### src/rtl/memory_game_pkg.sv
// Shared constants for the memory-game switch front end: switch count,
// release-ID width and the game-reset chord indices.
package memory_game_pkg;

  localparam int unsigned NUM_SW  = 4;
  localparam int unsigned ID_W    = 2;
  localparam int unsigned CHORD_A = 0;
  localparam int unsigned CHORD_B = 1;

  typedef logic [NUM_SW-1:0] sw_vec_t;

  localparam sw_vec_t CHORD_MASK = (sw_vec_t'(1) << CHORD_A) | (sw_vec_t'(1) << CHORD_B);

  // Index of the lowest set bit; 0 when the vector is empty.
  function automatic logic [ID_W-1:0] lowest_set(input sw_vec_t v);
    logic [ID_W-1:0] idx;
    idx = '0;
    for (int unsigned i = NUM_SW; i > 0; i--) begin
      if (v[i-1]) idx = ID_W'(i - 1);
    end
    return idx;
  endfunction

endpackage

### src/rtl/debounce_filter.sv
// One switch channel: 2-flop synchroniser followed by a stability counter
// that accepts a level change after DEBOUNCE_LIMIT consecutive differing clocks.
module debounce_filter #(
  parameter int unsigned DEBOUNCE_LIMIT = 250000
) (
  input  logic i_clk,
  input  logic i_rst_n,
  input  logic i_raw,
  output logic o_level
);

  localparam int unsigned CNT_W = (DEBOUNCE_LIMIT > 1) ? $clog2(DEBOUNCE_LIMIT) : 1;
  localparam logic [CNT_W-1:0] CNT_MAX = CNT_W'(DEBOUNCE_LIMIT - 1);

  logic             sync1_q, sync2_q;
  logic             level_q, level_d;
  logic [CNT_W-1:0] cnt_q, cnt_d;

  always_comb begin
    level_d = level_q;
    cnt_d   = '0;
    if (sync2_q != level_q) begin
      if (cnt_q == CNT_MAX) begin
        level_d = sync2_q;
      end else begin
        cnt_d = cnt_q + 1'b1;
      end
    end
  end

  always_ff @(posedge i_clk or negedge i_rst_n) begin
    if (!i_rst_n) begin
      sync1_q <= 1'b0;
      sync2_q <= 1'b0;
      level_q <= 1'b0;
      cnt_q   <= '0;
    end else begin
      sync1_q <= i_raw;
      sync2_q <= sync1_q;
      level_q <= level_d;
      cnt_q   <= cnt_d;
    end
  end

  assign o_level = level_q;

endmodule

### src/rtl/debounce_event_encoder.sv
// Debounces four push buttons and encodes debounced releases as one-cycle
// ID events; the 0+1 chord suppresses events. LONG_PRESS_EN adds hold flags.
module debounce_event_encoder
  import memory_game_pkg::*;
#(
  parameter int unsigned DEBOUNCE_LIMIT   = 250000,
  parameter int unsigned LONG_PRESS_LIMIT = 25000000
) (
  input  logic       i_clk,
  input  logic       i_rst_n,
  input  logic [3:0] i_switch,
  output logic [3:0] o_switch,
  output logic       o_release_dv,
  output logic [1:0] o_release_id,
  output logic       o_combo
`ifdef LONG_PRESS_EN
  ,
  output logic [3:0] o_long_press
`endif
);

  sw_vec_t         level;
  sw_vec_t         prev_q;
  sw_vec_t         pend_q, pend_d;
  sw_vec_t         mask_q, mask_d;
  sw_vec_t         fall, avail;
  logic            dv_q, dv_d;
  logic [ID_W-1:0] id_q, id_d;

  for (genvar g = 0; g < NUM_SW; g++) begin : g_ch
    debounce_filter #(.DEBOUNCE_LIMIT(DEBOUNCE_LIMIT)) u_filter (
      .i_clk   (i_clk),
      .i_rst_n (i_rst_n),
      .i_raw   (i_switch[g]),
      .o_level (level[g])
    );
  end

  assign o_switch = level;
  assign o_combo  = level[CHORD_A] & level[CHORD_B];
  assign fall     = prev_q & ~level;

  // mask_q remembers that the chord was held, so the falls ending it are swallowed.
  always_comb begin
    dv_d   = 1'b0;
    id_d   = '0;
    avail  = '0;
    pend_d = pend_q;
    mask_d = mask_q & ~fall;
    if (o_combo) begin
      mask_d = CHORD_MASK;
      pend_d = '0;
    end else begin
      avail = pend_q | (fall & ~mask_q);
      if (avail != '0) begin
        dv_d = 1'b1;
        id_d = lowest_set(avail);
      end
      pend_d = avail & ~(sw_vec_t'(dv_d) << id_d);
    end
  end

  always_ff @(posedge i_clk or negedge i_rst_n) begin
    if (!i_rst_n) begin
      prev_q <= '0;
      pend_q <= '0;
      mask_q <= '0;
      dv_q   <= 1'b0;
      id_q   <= '0;
    end else begin
      prev_q <= level;
      pend_q <= pend_d;
      mask_q <= mask_d;
      dv_q   <= dv_d;
      id_q   <= id_d;
    end
  end

  assign o_release_dv = dv_q;
  assign o_release_id = id_q;

`ifdef LONG_PRESS_EN
  localparam int unsigned LP_W = (LONG_PRESS_LIMIT > 1) ? $clog2(LONG_PRESS_LIMIT) : 1;
  localparam logic [LP_W-1:0] LP_MAX = LP_W'(LONG_PRESS_LIMIT - 1);

  logic [LP_W-1:0] hold_q [NUM_SW];
  logic [LP_W-1:0] hold_d [NUM_SW];

  always_comb begin
    for (int unsigned i = 0; i < NUM_SW; i++) begin
      hold_d[i] = '0;
      if (level[i]) hold_d[i] = (hold_q[i] == LP_MAX) ? hold_q[i] : hold_q[i] + 1'b1;
      o_long_press[i] = (hold_q[i] == LP_MAX);
    end
  end

  always_ff @(posedge i_clk or negedge i_rst_n) begin
    if (!i_rst_n) begin
      for (int unsigned i = 0; i < NUM_SW; i++) hold_q[i] <= '0;
    end else begin
      for (int unsigned i = 0; i < NUM_SW; i++) hold_q[i] <= hold_d[i];
    end
  end
`else
  localparam int unsigned LP_LIMIT_UNUSED = LONG_PRESS_LIMIT;
`endif

endmodule

### config.mk
export PLATFORM = asap7
export DESIGN_NAME = debounce_event_encoder
export DESIGN_NICKNAME = d
export VERILOG_FILES = /design/src/rtl/memory_game_pkg.sv /design/src/rtl/debounce_filter.sv /design/src/rtl/debounce_event_encoder.sv
export SDC_FILE = /design/constraint.sdc
export NUM_CORES = 1
export LEC_CHECK = 0
export BUFFER_PORTS_ARGS = -buffer_cell BUFx2_ASAP7_75t_R
export CORE_MARGIN = 2.5
export CORE_UTILIZATION = 30
export CORNER = BC
export DETAILED_ROUTE_END_ITERATION = 10
export GPL_TIMING_DRIVEN = 0
export SYNTH_ARGS = -nofsm -noshare
export SYNTH_HDL_FRONTEND = slang
export SYNTH_SLANG_ARGS = --single-unit
export TNS_END_PERCENT = 50
### constraint.sdc
# times in ps, capacitances in fF
create_clock -name i_clk -period 327 [get_ports i_clk]
set_clock_uncertainty 15 [all_clocks]
set_input_delay 16.35 -clock i_clk [delete_from_list [all_inputs] [get_ports i_clk]]
set_output_delay 16.35 -clock i_clk [all_outputs]
set_load 3 [all_outputs]
==> flow_summary.ini, run 1 <==
[status]
run_status = completed

[clock_tree]
cts_htree_levels = 3
ctsRootBufferMaster = BUFx4
insertion_delay_ps = 51
post-cts-setup-buffer-count = 0
number_of_clock_sinks = 98
clock_tree_from_tritoncts = built
cts.reportedPaths.clkPinSlew_ps = 22
cts_max_path_buffers = 2
cts-buffers-inserted = 9

[timing]
maxSlewHeadroom_pct = 56.9
grt_setup_unrepaired = no
finalCritPeriodShare_pct = 73.3
fin_crit_ps = 240
timing.final.setup_violations = 0
setup-tns-final_ps = 0
worst_slew_pin_slew_ps = 138
finalMaxSlewViolations = 0
hold_viol = 0
maxClockFrequency_ghz = 4.17
hold-worst-slack_ps = 5.05

[synthesis]
number_of_instances_in_the_synthesized_netlist = 425
syn_area_sq_um = 68.6
sequential_fraction_of_the_synthesis_area_pct = 54.2
synth_area_per_cell_sq_um = 0.161
synth-seq-cells = 98
netlist_top_cells_area = DFFASRHQNx1 (54%), AND3x1 (6.1%), NAND2x1 (4.5%)
synthesis.yosys.warnings = 1
yosysUniqueCellTypes = 28
post-synth-top-area-cell = DFFASRHQNx1
synth.top_cell.area_share_pct = 54.2

[grt]
first_global_vias = 4093
maximum_number_of_pins_on_one_net_before_global_route_repair = 41
grtUsageTotal_pct = 3.42
grt_overflow_total = 0
grt_first_pass_wirelength_um = 1900

[drt]
routed_wirelength_um = 1130
first_pass_iters = 4
route.detailed.drc = 0
route.vias.total = 4421
detailedRoute.firstIterationViolations = 103
antenna_left = 0
avgViaCountPerCell = 6.43
wl_per_cell_um = 1.65

[worst_setup_path]
rr_startpoint = g_ch[2].u_filter.cnt_q[0]
critical_path_class = flip-flop to flip-flop
critical_r2r_capture = g_ch[2].u_filter.cnt_q[12]
worst-r2r-setup-slack_ps = 87
biggest_cell_delay_along_the_critical_path_ps = 59
cp_num_buf_inv = 1
path_cells = OR5x1, BUFx2, OR5x1, XOR2x2, AND2x2
worst-path-max-fanout = 10
critical_path.slowest_cell = DFFASRHQNx1
end_kind = flip-flop
timing.critical_path.required_ps = 349
cp-start-kind = flip-flop
crit_family = simple AND/OR/NAND/NOR gates
reg2reg_depth = 5
critical_path.startpoint = g_ch[2].u_filter.cnt_q[0]
arrival_worst_endpoint_ps = 261
cpMostUsedCell = OR5x1

[cells_and_area]
layout_cell_share_with_drive_strength_beyond_1_pct = 24.2
n_antenna_cell = 0
layout.cells.most_common_list = DFFASRHQNx1 (98), TIEHIx1 (98), BUFx2 (51)
area.growth.synth_to_final_pct = 18.7
finish.net_count = 579

[worst_hold_path]
hold_class = input port to async pin

[power_and_ir_drop]
overall_power_consumption_uw = 590
vdd_ir_drop_max_mv = 2.47
power_per_cell_area_nw_per_um2 = 7250
total_leakage_power_uw = 0.0352

[die]
floorplan.io_pins = 14
die_y_um = 20.1
floorplan.initialDensity_pct = 30.6
core_region_area_sq_um = 224
num_rows = 55
design.die.area_sq_um = 405
dieWidth_um = 20.1

[place]
post-dp-hpwl_um = 801
placement.io_buffers = 13
place.gp.congestion = 0.529

[run]
cap_violations = 0
## cell families after synthesis
logic type / count (synthesis) / synth area share [%]
AND/OR/NAND/NOR: 199 / 27.3
flip-flops: 98 / 54.2
AO/OA/AOI/OAI: 56 / 10.3
buffers and inverters: 54 / 4.23
XOR/XNOR: 17 / 3.98
other: 1 / 0.0638
## worst max-delay path by stage
stage | to | cells after the start
floorplan | g_ch[2].u_filter.cnt_q[12] | 5
global placement | g_ch[2].u_filter.cnt_q[12] | 5
detailed placement | g_ch[2].u_filter.cnt_q[12] | 5
CTS | g_ch[2].u_filter.cnt_q[12] | 5
global route | g_ch[2].u_filter.cnt_q[12] | 5
finish | g_ch[2].u_filter.cnt_q[12] | 5
## flip-flops by register name, indices dropped and copies added (netlist names)
register               cells
g_ch.u_filter.cnt_q       72
g_ch.u_filter.o_level      4
g_ch.u_filter.sync1_q      4
g_ch.u_filter.sync2_q      4
mask_q                     4
prev_q                     4
pend_q                     3
o_release_id               2
o_release_dv               1
## final cells by class
type / instances / area, sq um
clock inverters: 5 / 0.452
plain buffers: 17 / 1.28
repair buffers: 40 / 3.66
inverters: 37 / 1.62
well taps: 110 / 3.21
fillers: 1035 / 142
multi-input cells: 272 / 28.5
flip-flops and latches: 98 / 37.1
clock buffers: 11 / 1.27
tie cells: 98 / 4.29
## per-stage QoR
stage,setup slack [ps],cells,instance area [sq um],util [%]
detailed placement,93.5,648,77.9,34.8
floorplan,102,522,72.8,-
finish,87.3,688,81.4,36.4
global placement,93.1,645,77.0,34.4
CTS,89.1,688,81.4,36.4
global route,84.0,688,81.4,36.4
## per-layer routing
layer  global-route usage, %  up-vias  routed length, um
M4                      1.41       20                 72
M3                      6.89      151                581
M5                     0.791        0                 19
M7                         0        -                  0
M2                      7.56     2563                460
M1                         -     1687                  -
M6                         0        0                  0
## synth_stat cells
cell type / count
NAND3x1: 2
OR3x1: 29
NOR3x1: 2
AOI21x1: 5
OA211x2: 10
OA21x2: 6
NOR2x1: 6
OR2x2: 10
BUFx3: 3
OAI21x1: 26
OR4x1: 27
AO31x2: 5
TIEHIx1: 1
AND5x1: 2
DFFASRHQNx1: 98
XOR2x2: 15
OR2x4: 1
NAND2x1: 35
BUFx2: 14
INVx1: 37
XNOR2x2: 2
AND2x2: 16
AO21x1: 3
OA31x2: 1
AND4x1: 8
OR5x1: 12
AND3x1: 48
OR3x4: 1
## repair_timing
item	CTS	global route
hold buffers	24	0
endpoints found under the hold margin	74	0
setup endpoints to repair	0	0
resized for setup	0	0
## tightest hold or removal path, stage by stage
cell and delay (ps):
BUFx2 10, BUFx2 11, BUFx2 11, BUFx2 14, BUFx16f 14, BUFx16f 15
## report_power, final
group | total [uW] | internal [uW] | switching, uW
logic | 53.3 | 22.2 | 31.0
clock network | 263 | 104 | 159
registers | 274 | 265 | 8.46
total | 590 | 391 | 199
Power figures use the tool's default switching activity.
==> run 2: changes to the inputs <==
- clock period: 327 -> 245 ps (I/O delays scaled with it)
==> run 2 against run 1 <==
  * Final cell count grew 0.15%
  * Fmax unchanged
  * Clock power up 33%
  * Non-clock buffer count increased by 1
  * Via count down 0.50%
  * Worst setup slack worse by 82 ps
  * First-iteration DRC count shrank 3.9%
  * Routed wire length rose by 0.18%
  * Register-to-register slack lost 82 ps
  * Critical path depth unchanged
  * Sequential power grew 33%
  * Critical path type unchanged
==> flow_summary.ini, run 2 (synthesis gave the netlist of run 1 again) <==
[timing]
finalCritPeriodShare_pct = 97.8
layout_setup_ws_ps = 5.32
setup-tns-final_ps = 0
maxSlewHeadroom_pct = 57.1
fin_crit_ps = 240
grt_setup_unrepaired = no
timing.final.setup_violations = 0
worst_slew_pin_slew_ps = 137
finalMaxSlewViolations = 0
maxClockFrequency_ghz = 4.17
hold_viol = 0
hold-worst-slack_ps = 2.34

[die]
core_region_area_sq_um = 224
die_y_um = 20.1
floorplan.initialDensity_pct = 30.6
floorplan.io_pins = 14
num_rows = 55
design.die.area_sq_um = 405
dieWidth_um = 20.1

[drt]
avgViaCountPerCell = 6.38
wl_per_cell_um = 1.65
first_pass_iters = 4
antenna_left = 0
routed_wirelength_um = 1140
detailedRoute.firstIterationViolations = 99
route.vias.total = 4399
route.detailed.drc = 0

[grt]
grt_first_pass_wirelength_um = 1900
grtUsageTotal_pct = 3.42
grt_overflow_total = 0
first_global_vias = 4099
maximum_number_of_pins_on_one_net_before_global_route_repair = 41

[cells_and_area]
area.growth.synth_to_final_pct = 18.8
number_of_flip_flops_under_the_largest_register_name = 72
largest-register = g_ch.u_filter.cnt_q
finish.net_count = 580
final-instance-count-excl-fill = 689
n_antenna_cell = 0
fillerInstances = 1034
layout.cells.most_common_list = DFFASRHQNx1 (98), TIEHIx1 (98), BUFx2 (52)
layout_cell_share_with_drive_strength_beyond_1_pct = 24.4

[power_and_ir_drop]
clkPwrFrac_pct = 44.6
vdd_ir_drop_max_mv = 3.30
p_sw_share_pct = 33.6
comb_power_share_pct = 9.1
seq_pwr_share_pct = 46.4
overall_power_consumption_uw = 788
p_int_uw = 523
total_leakage_power_uw = 0.0353
power_switching_uw = 265
power_per_cell_area_nw_per_um2 = 9670

[clock_tree]
cts-buffers-inserted = 9
clock_tree_from_tritoncts = built
number_of_clock_sinks = 98
ctsRootBufferMaster = BUFx4
cts_htree_levels = 3
post-cts-setup-buffer-count = 0
cts_max_path_buffers = 2
cts.reportedPaths.clkPinSlew_ps = 24
postCtsResizedCells = 0
insertion_delay_ps = 51

[worst_setup_path]
critical_path.slowest_cell = DFFASRHQNx1
arrival_worst_endpoint_ps = 261
timing.critical_path.required_ps = 267
critical_path_class = flip-flop to flip-flop
cpMostUsedCell = OR5x1
biggest_cell_delay_along_the_critical_path_ps = 59
worst-path-max-fanout = 10
path_cells = OR5x1, BUFx2, OR5x1, XOR2x2, AND2x2
end_kind = flip-flop
cp-start-kind = flip-flop

[place]
placement.io_buffers = 13
dp.cells = 648
post-dp-hpwl_um = 801
place.gp.congestion = 0.529
placement.setup.worst_slack_ps = 11.5

[run]
cap_violations = 0

[worst_hold_path]
hold_class = input port to flip-flop

[status]
run_status = completed
==> run 2: repair_timing <==
action,CTS,global route
setup endpoints to repair,0,0
hold buffers,25,0
hold endpoints to repair,74,0
==> run 2: final timing paths <==
check,startpoint,endpoint,slack [ps],cells after the start
max in group asynchronous,i_rst_n,g_ch[2].u_filter.cnt_q[0],140,7
min in group asynchronous,i_rst_n,g_ch[1].u_filter.cnt_q[14],12,7
hold / removal,i_switch[3],g_ch[3].u_filter.sync1_q,2,6
setup reg to reg,g_ch[2].u_filter.cnt_q[0],g_ch[2].u_filter.cnt_q[12],5,5
hold reg to reg,g_ch[2].u_filter.sync1_q,g_ch[2].u_filter.sync2_q,15,1
setup / recovery,g_ch[2].u_filter.cnt_q[0],g_ch[2].u_filter.cnt_q[12],5,5
==> run 2: cell type report <==
cell class,count,area (sq um),area share (%)
flip-flops and latches,98,37.1,45.6
plain buffers,17,1.28,1.58
repair buffers,41,3.73,4.58
inverters,37,1.62,1.99
multi-input cells,272,28.5,34.9
well taps,110,3.21,3.94
clock buffers,11,1.27,1.56
clock inverters,5,0.452,0.555
tie cells,98,4.29,5.26
==> run 2: critical path: cells and delay by family, from the launching register on <==
family	cells	cell delay (ps)
xor+xnor	1	28
buf+inv	1	25
simple gates	3	97
flops	1	59
==> run 2: per-stage QoR <==
stage	cell area (sq um)	util (%)
final	81.5	36.4
after CTS	81.5	36.4
after floorplan	72.8	-
after detailed placement	77.9	34.8
after global routing	81.5	36.4
after global placement	77.0	34.4
==> run 2: metal layers <==
| layer | global-route usage, % | wire (um) | vias to the layer above |
|---|---|---|---|
| M6 | 0 | 0 | 0 |
| M4 | 1.41 | 69 | 16 |
| M7 | 0 | 0 | - |
| M3 | 6.89 | 582 | 153 |
| M2 | 7.56 | 465 | 2541 |
| M5 | 0.791 | 19 | 0 |
| M1 | - | - | 1689 |
==> run 2: power groups by stage <==
stage	registers (uW)	clock network [uW]	logic, uW
floorplan	375	0	40.0
global placement	377	0	55.5
detailed placement	377	0	62.8
CTS	365	361	71.6
global route	366	376	76.2
finish	365	351	71.4
==> run 3: changes to the inputs <==
- CORE_ASPECT_RATIO: unset -> 1.75
==> run 3 against run 2 <==
  * Cell area rose by 0.95%
  * Critical endpoint unchanged
  * Highest routed layer unchanged
  * Critical path type unchanged
  * Die area rose by 1.5%
  * Fmax rose by 1.1%
  * First-iteration DRC count fell by 36%
  * Non-clock buffer count fell by 1
  * Clock power rose by 3%
  * Worst setup slack improved by 2.7 ps
  * Sequential share of layout area fell by 0.43 points
  * Via count fell by 1.3%
==> flow_summary.ini, run 3 (synthesis gave the netlist of run 1 again) <==
[cells_and_area]
largest-register = g_ch.u_filter.cnt_q
number_of_flip_flops_under_the_largest_register_name = 72
n_antenna_cell = 0
multiInputGateArea_sq_um = 28.5
layout.cells.most_common_list = DFFASRHQNx1 (98), TIEHIx1 (98), BUFx2 (52)
layout_cell_share_with_drive_strength_beyond_1_pct = 24.1
finish.net_count = 579
area.growth.synth_to_final_pct = 19.9
final-seq-area_sq_um = 37.1
fillerInstances = 1072

[power_and_ir_drop]
vdd_ir_drop_max_mv = 2.81
p_sw_share_pct = 31.8
seq_pwr_share_pct = 46.0
power_per_cell_area_nw_per_um2 = 9660
p_int_uw = 542
clkPwrFrac_pct = 45.3
power_switching_uw = 253
total_leakage_power_uw = 0.0350
comb_power_share_pct = 8.7

[drt]
avgViaCountPerCell = 6.01
detailroute.wirelength.m4_um = 54
routed_wirelength_um = 1150
route.detailed.drc = 0
antenna_left = 0
route.layer.m2.wl_um = 417
route.vias.total = 4343
first_pass_iters = 4
m3RoutedLength_um = 649
wl_per_cell_um = 1.58
detailedRoute.firstIterationViolations = 63

[worst_setup_path]
end_kind = flip-flop
arrival_worst_endpoint_ps = 260
timing.critical_path.required_ps = 268
worst-path-max-fanout = 10
reg2reg_depth = 5
cpMostUsedCell = OR5x1
crit_family = simple AND/OR/NAND/NOR gates
biggest_cell_delay_along_the_critical_path_ps = 59
critical_r2r_capture = g_ch[2].u_filter.cnt_q[12]
critical_path_class = flip-flop to flip-flop
cp-start-kind = flip-flop
rr_startpoint = g_ch[2].u_filter.cnt_q[0]
critical_path.slowest_cell = DFFASRHQNx1
critical_path.startpoint = g_ch[2].u_filter.cnt_q[0]
worst-r2r-setup-slack_ps = 8
cp_num_buf_inv = 1
path_cells = OR5x1, BUFx2, OR5x1, XOR2x2, AND2x2

[timing]
setup-tns-final_ps = 0
hold-worst-slack_ps = 2.86
worst_slew_pin_slew_ps = 98.8
finalMaxSlewViolations = 0
timing.final.setup_violations = 0
grt_setup_unrepaired = no
fin_crit_ps = 237
maxSlewHeadroom_pct = 69.1
maxClockFrequency_ghz = 4.22
finalCritPeriodShare_pct = 96.7
hold_viol = 0

[clock_tree]
clock_tree_from_tritoncts = built
postCtsResizedCells = 0
cts_max_path_buffers = 2
ctsRootBufferMaster = BUFx4
insertion_delay_ps = 49
cts-buffers-inserted = 9
post-cts-setup-buffer-count = 0
cts.reportedPaths.clkPinSlew_ps = 22
number_of_clock_sinks = 98
cts_htree_levels = 3

[grt]
maximum_number_of_pins_on_one_net_before_global_route_repair = 41
grtUsageTotal_pct = 3.46
grt_overflow_total = 0
first_global_vias = 4224
grt_first_pass_wirelength_um = 1930

[die]
floorplan.initialDensity_pct = 30.7
core_region_area_sq_um = 224
die_y_um = 25.0
floorplan.io_pins = 14
design.die.area_sq_um = 411
num_rows = 73
dieWidth_um = 16.4

[place]
place.gp.congestion = 0.506
post-dp-hpwl_um = 823
placement.io_buffers = 13

[run]
cap_violations = 0

[worst_hold_path]
hold_class = input port to async pin

[status]
run_status = completed
run 3: changes by cell type in the layout (fill, tap and decap cells not counted), sizes merged:
cell	before	now
INV	42	40
run 3: worst reg2reg max path: cells and delay by family, from the launching register on:
family	cells	stage delay (ps)
XOR/XNOR	1	29
buffers and inverters	1	25
flip-flops	1	59
AND/OR/NAND/NOR	3	100
run 3: how the worst max path moves through the flow:
stage	endpoint	cells past startpoint
detailed placement	g_ch[2].u_filter.cnt_q[12]	5
finish	g_ch[2].u_filter.cnt_q[12]	5
global route	g_ch[2].u_filter.cnt_q[12]	5
CTS	g_ch[2].u_filter.cnt_q[12]	5
global placement	g_ch[2].u_filter.cnt_q[12]	5
floorplan	g_ch[2].u_filter.cnt_q[12]	5
run 3: through the flow:
stage	power, uW	utilization (%)	instance area, sq um	setup slack [ps]	std cells
2_1_floorplan	415	-	72.8	20.4	522
3_3_place_gp	432	34.9	78.0	10.8	681
3_5_place_dp	438	35.2	78.6	10.4	683
4_1_cts	802	36.8	82.2	8.48	723
5_1_grt	823	36.8	82.2	2.72	723
6_report	795	36.8	82.2	8.01	723
run 3: routing by layer:
| metal | up-vias | GRT usage [%] | share of wire, % |
|---|---|---|---|
| M1 | 1686 | - | - |
| M6 | 0 | 0 | 0 |
| M7 | - | 0 | 0 |
| M5 | 0 | 1.09 | 2.1 |
| M2 | 2503 | 6.91 | 36 |
| M4 | 18 | 0.950 | 4.7 |
| M3 | 136 | 7.75 | 57 |
run 3: layout make-up:
class	count	area share, %
clock inverters	3	0.319
clock buffers	12	1.83
flip-flops and latches	98	45.2
tie cells	98	5.21
multi-input cells	272	34.6
repair buffers	40	4.15
plain buffers	17	1.56
inverters	37	1.97
well taps	146	5.18
run 3: power by group through the flow:
stage	Sequential, uW	Combinational (uW)	Clock (uW)
2_1_floorplan	375	40.0	0
3_3_place_gp	377	55.6	0
3_5_place_dp	377	60.8	0
4_1_cts	365	69.2	368
5_1_grt	366	73.9	383
6_report	365	69.5	360
run 3: what timing repair did:
item                                   in CTS  in global routing
endpoints found under the hold margin      31                  0
setup endpoints to repair                   0                  0
hold buffers                               25                  0
